### config.mk
export PLATFORM = asap7
export DESIGN_NAME = au_encode_seq
export DESIGN_NICKNAME = d
export VERILOG_FILES = /design/src/rtl/au_encode_pkg.sv /design/src/rtl/au_encode_slice.sv /design/src/rtl/au_encode_seq.sv
export SDC_FILE = /design/constraint.sdc
export NUM_CORES = 1
export LEC_CHECK = 0
export BUFFER_PORTS_ARGS = -buffer_cell BUFx2_ASAP7_75t_R
export CORE_UTILIZATION = 45
export CORNER = WC
export CTS_CLUSTER_SIZE = 30
export DETAILED_ROUTE_END_ITERATION = 6
export GPL_TIMING_DRIVEN = 1
export PLACE_DENSITY_LB_ADDON = 0.25
export SYNTH_ARGS = -nofsm -noshare
export SYNTH_HDL_FRONTEND = slang
export SYNTH_SLANG_ARGS = --single-unit
### constraint.sdc
# times in ps, capacitances in fF
create_clock -name clk -period 495 [get_ports clk]
set_input_delay 99 -clock clk [delete_from_list [all_inputs] [get_ports clk]]
set_output_delay 99 -clock clk [all_outputs]
set_load 10 [all_outputs]
### src/rtl/au_encode_pkg.sv
// Shared types and elaboration helpers for the sequential one-hot encoder.
// Contents: scan FSM state enum, scan-cycle count function and a
// WIDTH/SLICE legality check evaluated at elaboration time.
package au_encode_pkg;

    typedef enum logic [1:0] {
        ST_IDLE = 2'd0,
        ST_SCAN = 2'd1,
        ST_DONE = 2'd2
    } state_t;

    // Number of scan cycles needed to cover a 2**width-bit word.
    function automatic int unsigned scan_count(input int unsigned width,
                                               input int unsigned slice);
        return (32'(1) << width) / slice;
    endfunction

    // WIDTH in 1..8; SLICE a power of two no larger than the word, which
    // also guarantees it divides the word evenly.
    function automatic bit params_ok(input int unsigned width,
                                     input int unsigned slice);
        bit ok;
        ok = (width >= 1) && (width <= 8);
        ok = ok && (slice >= 1) && (slice <= (32'(1) << width));
        ok = ok && ((slice & (slice - 32'(1))) == 32'(0));
        return ok;
    endfunction

endpackage

### src/rtl/au_encode_slice.sv
// Combinational SLICE-bit priority encoder used by the scanning encoder.
// Ports:
//   chunk    - SLICE-bit slice of the input word
//   idx_c    - local index of the highest set bit (0 when none set)
//   any_c    - at least one bit of the chunk is set
//   multi_c  - two or more bits of the chunk are set
module au_encode_slice
    import au_encode_pkg::*;
#(
    parameter int unsigned SLICE = 2
) (
    input  logic [SLICE-1:0]                      chunk,
    output logic [((SLICE > 1) ? $clog2(SLICE) : 1)-1:0] idx_c,
    output logic                                  any_c,
    output logic                                  multi_c
);

    localparam int unsigned LW = (SLICE > 1) ? $clog2(SLICE) : 1;

    logic [SLICE-1:0] lower;

    // Highest set bit wins because later iterations overwrite earlier ones.
    always_comb begin
        idx_c = '0;
        for (int unsigned i = 0; i < SLICE; i++) begin
            if (chunk[i]) begin
                idx_c = LW'(i);
            end
        end
    end

    // Clearing the lowest set bit leaves something only if two or more were set.
    assign lower   = chunk - SLICE'(1);
    assign any_c   = |chunk;
    assign multi_c = |(chunk & lower);

endmodule

### src/rtl/au_encode_seq.sv
// Sequential one-hot-to-binary priority encoder (inverse of AU decode).
// Scans a 2**WIDTH-bit word SLICE bits per clock, low chunk first, and
// reports the highest set bit index plus zero / multi-hot flags.
// Ports:
//   clk, rst_n          - clock and synchronous active-low reset
//   in_valid, in_ready  - input handshake; a is captured on acceptance
//   a                   - input word (nominally one-hot)
//   out_valid, out_ready- output handshake; results held until accepted
//   z, zero, multi      - highest set index, no-bit flag, multi-hot flag
module au_encode_seq
    import au_encode_pkg::*;
#(
    parameter int unsigned WIDTH = 3,
    parameter int unsigned SLICE = 2
) (
    input  logic                  clk,
    input  logic                  rst_n,
    input  logic                  in_valid,
    output logic                  in_ready,
    input  logic [2**WIDTH-1:0]   a,
    output logic                  out_valid,
    input  logic                  out_ready,
    output logic [WIDTH-1:0]      z,
    output logic                  zero,
    output logic                  multi
);

    localparam int unsigned AW = 2**WIDTH;
    localparam int unsigned N  = scan_count(WIDTH, SLICE);
    localparam int unsigned CW = (N > 1) ? $clog2(N) : 1;
    localparam int unsigned LW = (SLICE > 1) ? $clog2(SLICE) : 1;

    localparam logic [1:0] S_IDLE = 2'(ST_IDLE);
    localparam logic [1:0] S_SCAN = 2'(ST_SCAN);
    localparam logic [1:0] S_DONE = 2'(ST_DONE);

    if (!params_ok(WIDTH, SLICE)) begin : g_param_check
        $error("au_encode_seq: illegal WIDTH/SLICE combination");
    end

    logic [1:0]       state, state_d;
    logic [CW-1:0]    cnt, cnt_d;
    logic [AW-1:0]    word, word_d;
    logic             found, found_d;
    logic             acc_multi, acc_multi_d;
    logic [WIDTH-1:0] idx, idx_d;
    logic             out_valid_d;
    logic [WIDTH-1:0] z_d;
    logic             zero_d, multi_d;

    logic [SLICE-1:0] chunk;
    logic [LW-1:0]    loc_idx;
    logic             chunk_any, chunk_multi;
    logic             accept;
    logic [WIDTH-1:0] idx_new;
    logic             found_new, multi_new;

    // DONE accepts a new word on the same edge as the output handshake.
    assign in_ready = (state == S_IDLE) || ((state == S_DONE) && out_ready);
    assign accept   = in_valid && in_ready;

    // Chunk mux: select bits [cnt*SLICE +: SLICE] of the captured word.
    assign chunk = SLICE'(word >> (32'(cnt) * SLICE));

    au_encode_slice #(
        .SLICE (SLICE)
    ) u_slice (
        .chunk   (chunk),
        .idx_c   (loc_idx),
        .any_c   (chunk_any),
        .multi_c (chunk_multi)
    );

    // Accumulator update for the current chunk; max sum is 2**WIDTH-1.
    assign idx_new   = chunk_any ? (WIDTH'(32'(cnt) * SLICE) + WIDTH'(loc_idx)) : idx;
    assign found_new = found | chunk_any;
    assign multi_new = acc_multi | chunk_multi | (found & chunk_any);

    // Next-state and datapath.
    always_comb begin
        state_d     = state;
        cnt_d       = cnt;
        word_d      = word;
        found_d     = found;
        acc_multi_d = acc_multi;
        idx_d       = idx;
        out_valid_d = out_valid;
        z_d         = z;
        zero_d      = zero;
        multi_d     = multi;

        case (state)
            S_IDLE: begin
                if (accept) begin
                    word_d      = a;
                    found_d     = 1'b0;
                    acc_multi_d = 1'b0;
                    idx_d       = '0;
                    cnt_d       = '0;
                    state_d     = S_SCAN;
                end
            end
            S_SCAN: begin
                out_valid_d = 1'b0;
                idx_d       = idx_new;
                found_d     = found_new;
                acc_multi_d = multi_new;
                if (cnt == CW'(N - 1)) begin
                    state_d     = S_DONE;
                    out_valid_d = 1'b1;
                    z_d         = idx_new;
                    zero_d      = ~found_new;
                    multi_d     = multi_new;
                end else begin
                    cnt_d = cnt + CW'(1);
                end
            end
            S_DONE: begin
                if (out_ready) begin
                    out_valid_d = 1'b0;
                    if (in_valid) begin
                        word_d      = a;
                        found_d     = 1'b0;
                        acc_multi_d = 1'b0;
                        idx_d       = '0;
                        cnt_d       = '0;
                        state_d     = S_SCAN;
                    end else begin
                        state_d = S_IDLE;
                    end
                end
            end
            default: begin
                state_d     = S_IDLE;
                out_valid_d = 1'b0;
            end
        endcase
    end

    // State and datapath registers.
    always_ff @(posedge clk) begin
        if (!rst_n) begin
            state     <= S_IDLE;
            cnt       <= '0;
            word      <= '0;
            found     <= 1'b0;
            acc_multi <= 1'b0;
            idx       <= '0;
            out_valid <= 1'b0;
            z         <= '0;
            zero      <= 1'b0;
            multi     <= 1'b0;
        end else begin
            state     <= state_d;
            cnt       <= cnt_d;
            word      <= word_d;
            found     <= found_d;
            acc_multi <= acc_multi_d;
            idx       <= idx_d;
            out_valid <= out_valid_d;
            z         <= z_d;
            zero      <= zero_d;
            multi     <= multi_d;
        end
    end

endmodule

* Word level (Yosys, flattened, before mapping) *
Index checks and enable logic that the tools add are counted.

cells by class
  $add $sub $neg = 3
  $mul = 0
  divide/modulo/power cells = 0
  $lt $le $gt $ge = 0
  equal/unequal tests = 8
  shifts and indexed selects = 1
  muxes and demuxes = 28
  bitwise operators = 7
  reductions and logical operators = 14

operators with widths
  operator                                                                number
  8-bit 2-to-1 mux                                                        3
  8-bit case mux with 2 select lines                                      1
  2-bit 2-to-1 mux                                                        7
  3-bit 2-to-1 mux                                                        4
  2-bit case mux with 3 select lines                                      2
  2-bit != test (second input constant)                                   5
  1-bit case mux with 3 select lines                                      3
  3-bit case mux with 3 select lines                                      1
  4-bit AND reduction                                                     2
  8-bit by 3-bit >> shifter with 2-bit output                             1
  1-bit 2-to-1 mux                                                        7
  5-bit AND reduction                                                     1
  2-bit equality test (second input constant)                             2
  2-bit AND reduction                                                     2
  2-bit OR reduction                                                      2
  3-bit by 1-bit adder with 3-bit output                                  1
  1-bit OR                                                                3
  3-bit AND reduction                                                     1
  3-bit nonzero test                                                      1
  2-bit by 1-bit adder with 2-bit output (second input constant)          1
  2-bit bitwise AND                                                       1
  2-bit by 1-bit equality test with 1-bit output (second input constant)  1
  1-bit logical AND                                                       2
  2-bit logical NOT                                                       1
  5 further kinds                                                         6

storage, ports and cells
  flip-flop bits (word level) = 23
  latch bits = 0
  memory bits (writable) = 0
  memory bits (read-only) = 0
  bits of input ports = 12
  output and inout port bits = 7
  word-level logic and storage cells = 71
  memories kept = 0

* Logic depth before layout (Yosys ltp) *
Gate-level depths: netlist (run 1).

  word-level depth = 7
  gate-level depth with buffers = 7

* Cells and area by module *
A second synthesis (run 1) with hierarchy kept.

unflattened totals
  cell total of the unflattened synthesis = 141
  area, all modules = 17.117 µm²

by module, submodules not included
  module           times used  cells an instance  area an instance (µm²)  seq. area each (µm²)
  au_encode_seq    1           138                16.782                  6.707
  au_encode_slice  1           3                  0.335                   0.000

* Worst setup path after synthesis (run 1) *
OpenSTA, ideal clock, no wires.

  path type = flip-flop to flip-flop
  start point = register state[1]
  end point = register word[3]
  library setup time = 27.6 ps
  arrival time = 395.0 ps
  data required time = 467.4 ps
  path slack = 72.5 ps
  stages on the path, launching flop included = 8
  path buffers = 2
  period minus slack after synthesis = 422.5 ps
  cell sequence = DFFHQNx1 > NOR2x1 > NOR2x2 > NAND2x1 > BUFx2 > NAND2x1 > OA211x2 > BUFx2

on the way
  word-level cells in the longest chain between the ends = 6
  elaborated cells on any way between the ends = 11
  classes of those cells = eq/ne (4); mux (1); reduce/logical (6)

RTL lines
  what                                      line                  text
  from (decl)                               au_encode_seq.sv:41   logic [1:0] state, state_d;
  from (signal assigned)                    au_encode_seq.sv:154  state <= state_d;
  2-bit equality test                       au_encode_seq.sv:59   assign in_ready = (state == S_IDLE) || ((state == S_DONE) && out_ready);
  1-bit logical AND                         au_encode_seq.sv:59
  1-bit logical OR (*)                      au_encode_seq.sv:59
  net in_ready                              au_encode_seq.sv:19   output logic in_ready,
  1-bit logical AND (*)                     au_encode_seq.sv:60   assign accept = in_valid && in_ready;
  2-bit != test (no source line) (*)        --
  4-bit AND reduction (no source line) (*)  --
  to (signal assigned)                      au_encode_seq.sv:156  word <= word_d;
  to (decl)                                 au_encode_seq.sv:43   logic [AW-1:0] word, word_d;

The timed path passes the listed nets; every way through them passes the cells marked *.
A chain may end at the register's enable or synchronous reset.

* Final worst setup path (run 1) *
  start point = register state[1]
  end point = output in_ready

on the way
  word-level cells in the longest chain between the ends = 3
  elaborated cells on any way between the ends = 4
  classes of those cells = eq/ne (1); reduce/logical (3)

RTL lines
  what                  line
  2-bit equality test   au_encode_seq.sv:59
  1-bit logical AND     au_encode_seq.sv:59
  1-bit logical OR (*)  au_encode_seq.sv:59
  to (decl)             au_encode_seq.sv:19

Every way passes the cells marked *; elsewhere a longest branch is shown, timed or not.

==> impl_summary.txt, run 1 <==
----------------------------------------------------
[Outcome]
  Status ... complete, no violations

[Min path]
  Min-delay worst type ... primary input to flop
  Start point of the worst min-delay path ... in_valid

[Cells and area]
  Post-route non-filler standard cell count ... 187
  Count of filler cells inserted in the layout ... 197
  Antenna Diode Count ... 0
  Proportion of layout cells with a drive suffix above 1 ... 0.455
  Area growth syn-to-layout ... 9.50%
  Final non-filler cell area ... 18.2 sq um
  Net total in the final layout ... 156
  Post-layout utilization of the core ... 0.510

[Floorplanning]
  Die Y-Extent ... 8.07 microns
  Total die area ... 65.1 sq um
  IO Pins ... 19
  Placeable core region ... 35.6 sq um
  Std cell rows ... 22
  Initial Utilization ... 0.466
  Horizontal die dimension ... 8.07 microns

[Worst setup path]
  Worst-case reg-to-reg path depth ... 5
  CP max stage delay ... 116 ps
  Logic depth of the worst path, buffers included ... 3
  Endpoint class of the critical path ... output pin
  Endpoint required time on the critical path ... 396 ps
  Buffer and inverter count on the worst path ... 1
  Largest fanout on the critical path ... 6
  Series of cell instances along the critical path ... NOR2x1 -> NOR2x2 -> BUFx2
  Capture point of the critical path ... in_ready
  Data arrival time of the worst path ... 329 ps
  Standard cell with the maximum stage delay on the critical path ... DFFHQNx1_ASAP7_75t_R
  Kind of start point of the critical path ... flop
  Launch instance of the worst register-to-register path ... cnt[1]$_SDFFE_PN0P_
  Cell family contributing the most delay on the critical path ... flip-flops
  Register-to-register setup slack ... 79 ps
  Start-to-end type of the worst setup path ... flop to output pin
  Crit path from ... state[1]$_SDFFE_PN0P_
  Worst r2r dst ... z[1]$_SDFFE_PN0P_

[Route]
  Routed WL per cell ... 1.36 microns
  Number of DRC violations after detailed-routing iteration 0 ... 60
  Final routed DRC violation total ... 0
  Routed Wire Length ... 255 microns
  First-pass DRT Iterations ... 2
  Count of antenna-violating nets left after detailed routing ... 0
  Total via count in the routed design ... 1,082
  Via count normalized by instance count ... 5.79

[Clocking]
  # clock sinks ... 23
  # hold bufs at CTS ... 0
  Number of setup buffers added after CTS ... 0
  Root buf cell ... BUFx2_ASAP7_75t_R
  CTS tree ... built
  Clock Latency Late Sink ... 71 ps
  Number of buffers added by the clock tree synthesis step ... 3
  Clock Path Buffers ... 2
  Post-CTS sizing ... 0
  Clock edge transition at the registers on the reported setup and hold paths ... 61 ps
  CTS H-Tree Depth ... 1

[Synthesis]
  Post-synth top flop ... DFFHQNx1_ASAP7_75t_R
  Net count of the mapped netlist ... 148
  Top area cells in the synthesized netlist ... DFFHQNx1_ASAP7_75t_R, OA211x2_ASAP7_75t_R, NAND2x1_ASAP7_75t_R, BUFx2_ASAP7_75t_R, INVx1_ASAP7_75t_R
  Leading cell type by number of instances after synthesis ... DFFHQNx1_ASAP7_75t_R
  Post-synthesis instance area ... 16.6 sq um
  Yosys cell types ... 20
  Instance count of the mapped netlist ... 136
  Post-Synthesis Mean Instance Area ... 0.122 sq um
  Yosys Warn Count ... 1
  Portion of synthesized cell area occupied by the leading cell type ... 0.405
  Post-synthesis sequential element count ... 23
  Register area share after synthesis ... 0.405
  Top post-synthesis cells by count ... DFFHQNx1_ASAP7_75t_R, INVx1_ASAP7_75t_R, OA211x2_ASAP7_75t_R, BUFx2_ASAP7_75t_R, NAND2x1_ASAP7_75t_R
  Synth area leader ... DFFHQNx1_ASAP7_75t_R
  Share of synthesized registers carrying an async set or reset ... 0

[GRT]
  Vias in the first global route ... 1,054
  GRT Resource Usage Total ... 0.0523
  Global-route wire length before repair ... 440 microns
  Global-route layer with the greatest usage ... M2
  Global Route M3 Usage ... 0.0991
  Total congestion overflow ... 0
  M2 track demand over resource ... 0.111
  Pin count of the biggest net entering global routing ... 25
  Grt M4 use ... 0.0176

[STA]
  Max-Slew Margin vs Limit ... 0.453
  Worst Max-Slew Pin Slew ... 175 ps
  Final Hold Viols ... 0
  Final clock skew ... 7.04 ps
  Final TNS setup ... 0 ps
  Achievable frequency ... 2.34 GHz
  Max-slew violation count ... 0
  RSZ-0062 raised after global routing ... no
  Period minus WS final ... 428 ps
  Total of endpoints with negative setup slack in the final report ... 0
  Part of the cycle the worst path needs ... 0.864

[Placement]
  Placer's final routability congestion estimate ... 0.485
  IO buf count ... 18
  Cell Area, Placed ... 17.9 sq um
  Cell total after placement ... 183
  Half-perimeter wire length after placement ... 188 microns

[Power]
  Worst vdd rail ir drop ... 1.37 mV
  P per Cell Area ... 4470 mW/mm^2
  Post-route total power ... 0.0812 mW
  Static leakage ... 223 nW

[Flow run]
  Max-capacitance violation count ... 0

----------------------------------------------------
[how the worst min path moves through the flow]
stage                     slack [ps]  depth (start not counted)                 end
after floorplan                   94                          2  found$_SDFFE_PN0P_
after global placement            96                          2  found$_SDFFE_PN0P_
after detailed placement          98                          2  found$_SDFFE_PN0P_
after CTS                         63                          3  found$_SDFFE_PN0P_
after global routing              61                          3  found$_SDFFE_PN0P_
final                             64                          3  found$_SDFFE_PN0P_
[final cells by class]
type | count | area [sq um] | area share
clock buffer | 4 | 0.292 | 0.0161
inverter | 21 | 0.919 | 0.0506
multi-input combinational | 76 | 7.57 | 0.417
sequential | 23 | 6.71 | 0.369
tap | 44 | 1.28 | 0.0707
timing repair buffer | 19 | 1.39 | 0.0763
[worst register-to-register path, stage delays in order, from the launching register on]
cell and delay (ps):
DFFHQNx1_ASAP7_75t_R 143, NAND2x1_ASAP7_75t_R 26, OA211x2_ASAP7_75t_R 61, OR4x2_ASAP7_75t_R 85, OR3x1_ASAP7_75t_R 49, OA211x2_ASAP7_75t_R 53
[where the power goes]
group	internal [mW]	switching (mW)
Clock	0.00643	0.0127
Sequential	0.0456	0.00131
Combinational	0.00736	0.00752
[flip-flops by register name, indices dropped and copies added, names as in the netlist]
signal     flops
acc_multi      1
cnt            2
found          1
idx            3
multi          1
out_valid      1
state          2
word           8
z              3
zero           1
[cell families after synthesis]
family	count (synthesis)	synth area share
fa+ha+maj	1	0.00792
buf+inv	37	0.139
simple gates	41	0.227
compound gates	34	0.222
flops	23	0.405
[per-stage QoR]
step | setup WS (ps) | hold slack (ps)
final | 67.4 | 63.8
after global placement | 80.4 | 96.5
after floorplan | 72.5 | 94.5
after detailed placement | 77.4 | 97.6
after global routing | 46.8 | 60.8
after CTS | 61.7 | 63.0
[layer usage]
metal	vias to the layer above	routed length [microns]
M7	-	0
M3	48	118
M1	453	-
M5	0	15
M6	0	0
M2	565	104
M4	16	16
[cell usage in the layout (no fill, tap or decap)]
cell type             count
DFFHQNx1_ASAP7_75t_R     23
BUFx2_ASAP7_75t_R        23
INVx1_ASAP7_75t_R        21
OA211x2_ASAP7_75t_R      16
NAND2x1_ASAP7_75t_R      12
OA21x2_ASAP7_75t_R        8
OR2x2_ASAP7_75t_R         7
AO21x1_ASAP7_75t_R        6
AND3x1_ASAP7_75t_R        5
AND2x2_ASAP7_75t_R        5
NOR2x1_ASAP7_75t_R        4
OR3x1_ASAP7_75t_R         3
AOI21x1_ASAP7_75t_R       2
AND4x2_ASAP7_75t_R        2
AO32x1_ASAP7_75t_R        2
NOR2x2_ASAP7_75t_R        1
OR4x2_ASAP7_75t_R         1
OR2x4_ASAP7_75t_R         1
MAJx2_ASAP7_75t_R         1
(Power assumes the default switching activity.)
==> inputs of run 2 (changes only) <==
Settings changed: ABC_AREA set to 1.
==> run 2 against run 1 <==
Hold slack worse by 11 ps. Non-clock buffer count down 1. Final cell count grew 4.8%. Worst setup slack better by 13 ps. Clock skew up 1.1 ps. Highest routed layer unchanged. Utilization down 0.42 points. Wire length increased by 3.5%. Synthesized cell count rose by 1.5%. Critical path depth up 3. Sequential cell count is the same.
==> impl_summary.txt, run 2 <==
----------------------------------------------------
[Floorplanning]
  IO Pins ... 19 (unchanged)
  Std cell rows ... 23 (+4.5%)
  Placeable core region ... 38.9 sq um (+9.3%)
  Initial Utilization ... 0.463 (-0.00306)
  Horizontal die dimension ... 8.32 microns (+3.1%)
  Total die area ... 69.3 sq um (+6.4%)
  Die Y-Extent ... 8.32 microns (+3.1%)

[Clocking]
  Clock Latency Late Sink ... 72 ps (about the same)
  # clock sinks ... 23 (unchanged)
  Clock edge transition at the registers on the reported setup and hold paths ... 60 ps (about the same)
  # hold bufs at CTS ... 0 (unchanged)
  Clock Path Buffers ... 2 (unchanged)
  Root buf cell ... BUFx2_ASAP7_75t_R
  Number of buffers added by the clock tree synthesis step ... 3 (unchanged)
  Number of setup buffers added after CTS ... 0 (unchanged)
  CTS tree ... built
  Post-CTS sizing ... 0 (unchanged)
  CTS H-Tree Depth ... 1 (unchanged)

[STA]
  Final setup slack of the worst path ... 80.5 ps (+13.1 ps)
  Part of the cycle the worst path needs ... 0.837 (-0.0265)
  Total of endpoints with negative setup slack in the final report ... 0 (unchanged)
  Final Hold Viols ... 0 (unchanged)
  Minimum hold slack ... 52.7 ps (-11.1 ps)
  RSZ-0062 raised after global routing ... no
  Worst Max-Slew Pin Slew ... 177 ps (+1.98 ps)
  Final TNS setup ... 0 ps (unchanged)
  Max-slew violation count ... 0 (unchanged)
  Achievable frequency ... 2.41 GHz (+3.2%)
  Final clock skew ... 8.15 ps (+1.11 ps)
  Period minus WS final ... 414 ps (-13.1 ps)
  Max-Slew Margin vs Limit ... 0.447 (-0.00619)

[Synthesis]
  Share of synthesized registers carrying an async set or reset ... 0 (unchanged)
  Post-synthesis sequential element count ... 23 (unchanged)
  Post-synthesis instance area ... 18.0 sq um (+8.5%)
  Portion of synthesized cell area occupied by the leading cell type ... 0.373 (-0.0318)
  Share of the synthesized area in compound gates (AO/OA/AOI/OAI) ... 0.284 (+0.0628)
  Leading cell type by number of instances after synthesis ... DFFHQNx1_ASAP7_75t_R
  Combinational family with the most area after synthesis ... compound AO/OA/AOI/OAI gates
  Top area cells in the synthesized netlist ... DFFHQNx1_ASAP7_75t_R, AOI21x1_ASAP7_75t_R, NAND2x1_ASAP7_75t_R, NOR2x1_ASAP7_75t_R, OA21x2_ASAP7_75t_R
  Adder-Cell Fraction of Synth Area ... 0 (-0.00792)
  Synth area leader ... DFFHQNx1_ASAP7_75t_R
  Net count of the mapped netlist ... 150 (+1.4%)
  Xor-xnor portion of the synthesized cell area ... 0 (unchanged)
  Simple-Gate Fraction of Synth Area ... 0.219 (-0.00811)
  Yosys Warn Count ... 1 (unchanged)
  Post-Synthesis Mean Instance Area ... 0.130 sq um (+7.0%)
  Post-synth top flop ... DFFHQNx1_ASAP7_75t_R
  Yosys cell types ... 25 (+25%)
  Register area share after synthesis ... 0.373 (-0.0318)
  Top post-synthesis cells by count ... DFFHQNx1_ASAP7_75t_R, AOI21x1_ASAP7_75t_R, INVx1_ASAP7_75t_R, NAND2x1_ASAP7_75t_R, NOR2x1_ASAP7_75t_R
  Instance count of the mapped netlist ... 138 (+1.5%)

[Route]
  M3 wirelength from detailed routing ... 123 microns (+4.2%)
  First-pass DRT Iterations ... 3 (+1)
  Total via count in the routed design ... 1,119 (+3.4%)
  Total length of routed M4 wires ... 17 microns (+6.3%)
  Number of DRC violations after detailed-routing iteration 0 ... 15 (-75%)
  Highest metal layer with signal wires ... M5
  DRT M2 WL ... 115 microns (+11%)
  Routed WL per cell ... 1.35 microns (-1.2%)
  Final routed DRC violation total ... 0 (unchanged)
  Via count normalized by instance count ... 5.71 (-1.3%)
  Routed Wire Length ... 264 microns (+3.5%)
  Count of antenna-violating nets left after detailed routing ... 0 (unchanged)

[Power]
  Sw power ... 0.0247 mW (+15%)
  Switching power as a share of total power ... 0.294 (+0.0288)
  Worst vdd rail ir drop ... 1.44 mV (+5.1%)
  Static leakage ... 234 nW (+5.2%)
  P per Cell Area ... 4260 mW/mm^2 (-4.6%)
  Clk network pwr share ... 0.226 (-0.010)
  Proportion of power drawn by combinational gates ... 0.202 (+0.017)
  Share of total power in sequential cells ... 0.572 (-0.007)
  Internal power consumption ... 0.0590 mW (-0.74%)
  Post-route total power ... 0.0839 mW (+3.3%)

[Cells and area]
  Largest registers ... word: 8 flops, idx: 3 flops, z: 3 flops
  Proportion of layout cells with a drive suffix above 1 ... 0.320 (-0.135)
  Reg with most FFs ... word
  Area used by multi-input combinational logic ... 9.05 sq um (+20%)
  Most frequent cells in the layout ... DFFHQNx1_ASAP7_75t_R, BUFx2_ASAP7_75t_R, AOI21x1_ASAP7_75t_R
  Net total in the final layout ... 163 (+4.5%)
  Post-layout utilization of the core ... 0.506 (-0.00421)
  Count of filler cells inserted in the layout ... 215 (+9.1%)
  Post-route non-filler standard cell count ... 196 (+4.8%)
  Final non-filler cell area ... 19.7 sq um (+8.4%)
  Most common library cell in the layout ignoring fill and taps ... DFFHQNx1_ASAP7_75t_R
  Number of flip-flops in the largest register ... 8 (unchanged)
  Area growth syn-to-layout ... 9.32%
  Sequential cell area in the final layout ... 6.71 sq um (unchanged)
  Antenna Diode Count ... 0 (unchanged)

[Min path]
  Start point of the worst min-delay path ... a[6]
  Worst hold path cell count ... 2 (-1)
  Endpoint of the worst hold-timing path ... word[6]$_SDFFE_PN0P_
  Min-delay worst type ... primary input to flop

[GRT]
  Pin count of the biggest net entering global routing ... 18 (-28%)
  Vias in the first global route ... 1,105 (+4.8%)
  Global-route wire length before repair ... 462 microns (+5.0%)
  GRT Resource Usage Total ... 0.0526 (+0.000259)
  Total congestion overflow ... 0 (unchanged)

[Placement]
  Placer's final routability congestion estimate ... 0.487 (+0.41%)
  Half-perimeter wire length after placement ... 207 microns (+10%)
  DP Worst Slack ... 89.2 ps (+11.8 ps)
  IO buf count ... 18 (unchanged)
  Cell total after placement ... 192 (+4.9%)
  Cell Area, Placed ... 19.4 sq um (+8.5%)

[Worst setup path]
  Standard cell with the maximum stage delay on the critical path ... DFFHQNx1_ASAP7_75t_R
  Launch instance of the worst register-to-register path ... cnt[0]$_SDFFE_PN0P_
  Endpoint required time on the critical path ... 545 ps (+149 ps)
  Data arrival time of the worst path ... 465 ps (+136 ps)
  Worst r2r dst ... found$_SDFFE_PN0P_
  Kind of start point of the critical path ... flop
  Worst-case reg-to-reg path depth ... 6 (+1)
  Start-to-end type of the worst setup path ... flop to flop
  CP max stage delay ... 155 ps (+39 ps)
  Series of cell instances along the critical path ... INVx5 -> NOR2x1 -> OAI21x1 -> NAND2x1 -> OR3x1 -> AND3x2
  Register-to-register setup slack ... 81 ps (about the same)
  Largest fanout on the critical path ... 8 (+2)
  Endpoint class of the critical path ... flop

[Flow run]
  Max-capacitance violation count ... 0 (unchanged)

[Outcome]
  Status ... complete, no violations

----------------------------------------------------
-- run 2: cell types whose count changed in the layout (fill, tap and decap cells not counted), sizes merged, moves of 7 or more --
cell / delta
AOI21: +15
OA211: -10
NOR2: +9
OR2: -8
OAI21: +7
-- run 2: critical path: cells and delay by family (launching register included) --
kind,cells,cell delay [ps]
flip-flops,1,155
AO/OA/AOI/OAI,1,22
AND/OR/NAND/NOR,4,174
buffers and inverters,1,41
-- run 2: worst max path at each step --
stage / from / endpoint / slack (ps) / cells after the start
floorplan: state[1]$_SDFFE_PN0P_ / word[4]$_SDFFE_PN0P_ / 128 / 7
CTS: cnt[0]$_SDFFE_PN0P_ / found$_SDFFE_PN0P_ / 77 / 6
detailed placement: cnt[0]$_SDFFE_PN0P_ / found$_SDFFE_PN0P_ / 89 / 6
global route: cnt[0]$_SDFFE_PN0P_ / found$_SDFFE_PN0P_ / 64 / 6
global placement: cnt[0]$_SDFFE_PN0P_ / found$_SDFFE_PN0P_ / 100 / 6
finish: cnt[0]$_SDFFE_PN0P_ / found$_SDFFE_PN0P_ / 81 / 6
-- run 2: kinds of logic after synthesis --
group                  Yosys count
AND/OR/NAND/NOR                 40
AO/OA/AOI/OAI                   47
flip-flops                      23
buffers and inverters           28
-- run 2: final cells by class --
type / instances / share of cell area
multi-input combinational: 87 / 0.460
inverter: 18 / 0.0489
clock buffer: 4 / 0.0148
timing repair buffer: 18 / 0.0667
sequential: 23 / 0.341
tap: 46 / 0.0682
-- run 2: routing by layer --
layer / up-vias / global-route usage
M6: 0 / 0
M5: 0 / 0.0199
M1: 472 / -
M3: 37 / 0.100
M7: - / 0
M4: 9 / 0.0189
M2: 601 / 0.118
-- run 2: power groups by stage --
stage / registers, mW / logic [mW] / clock network (mW)
5_1_grt: 0.0482 / 0.0178 / 0.0207
6_report: 0.0480 / 0.0169 / 0.0190
2_1_floorplan: 0.0489 / 0.0179 / 0
3_5_place_dp: 0.0498 / 0.0170 / 0
4_1_cts: 0.0480 / 0.0171 / 0.0195
3_3_place_gp: 0.0498 / 0.0168 / 0
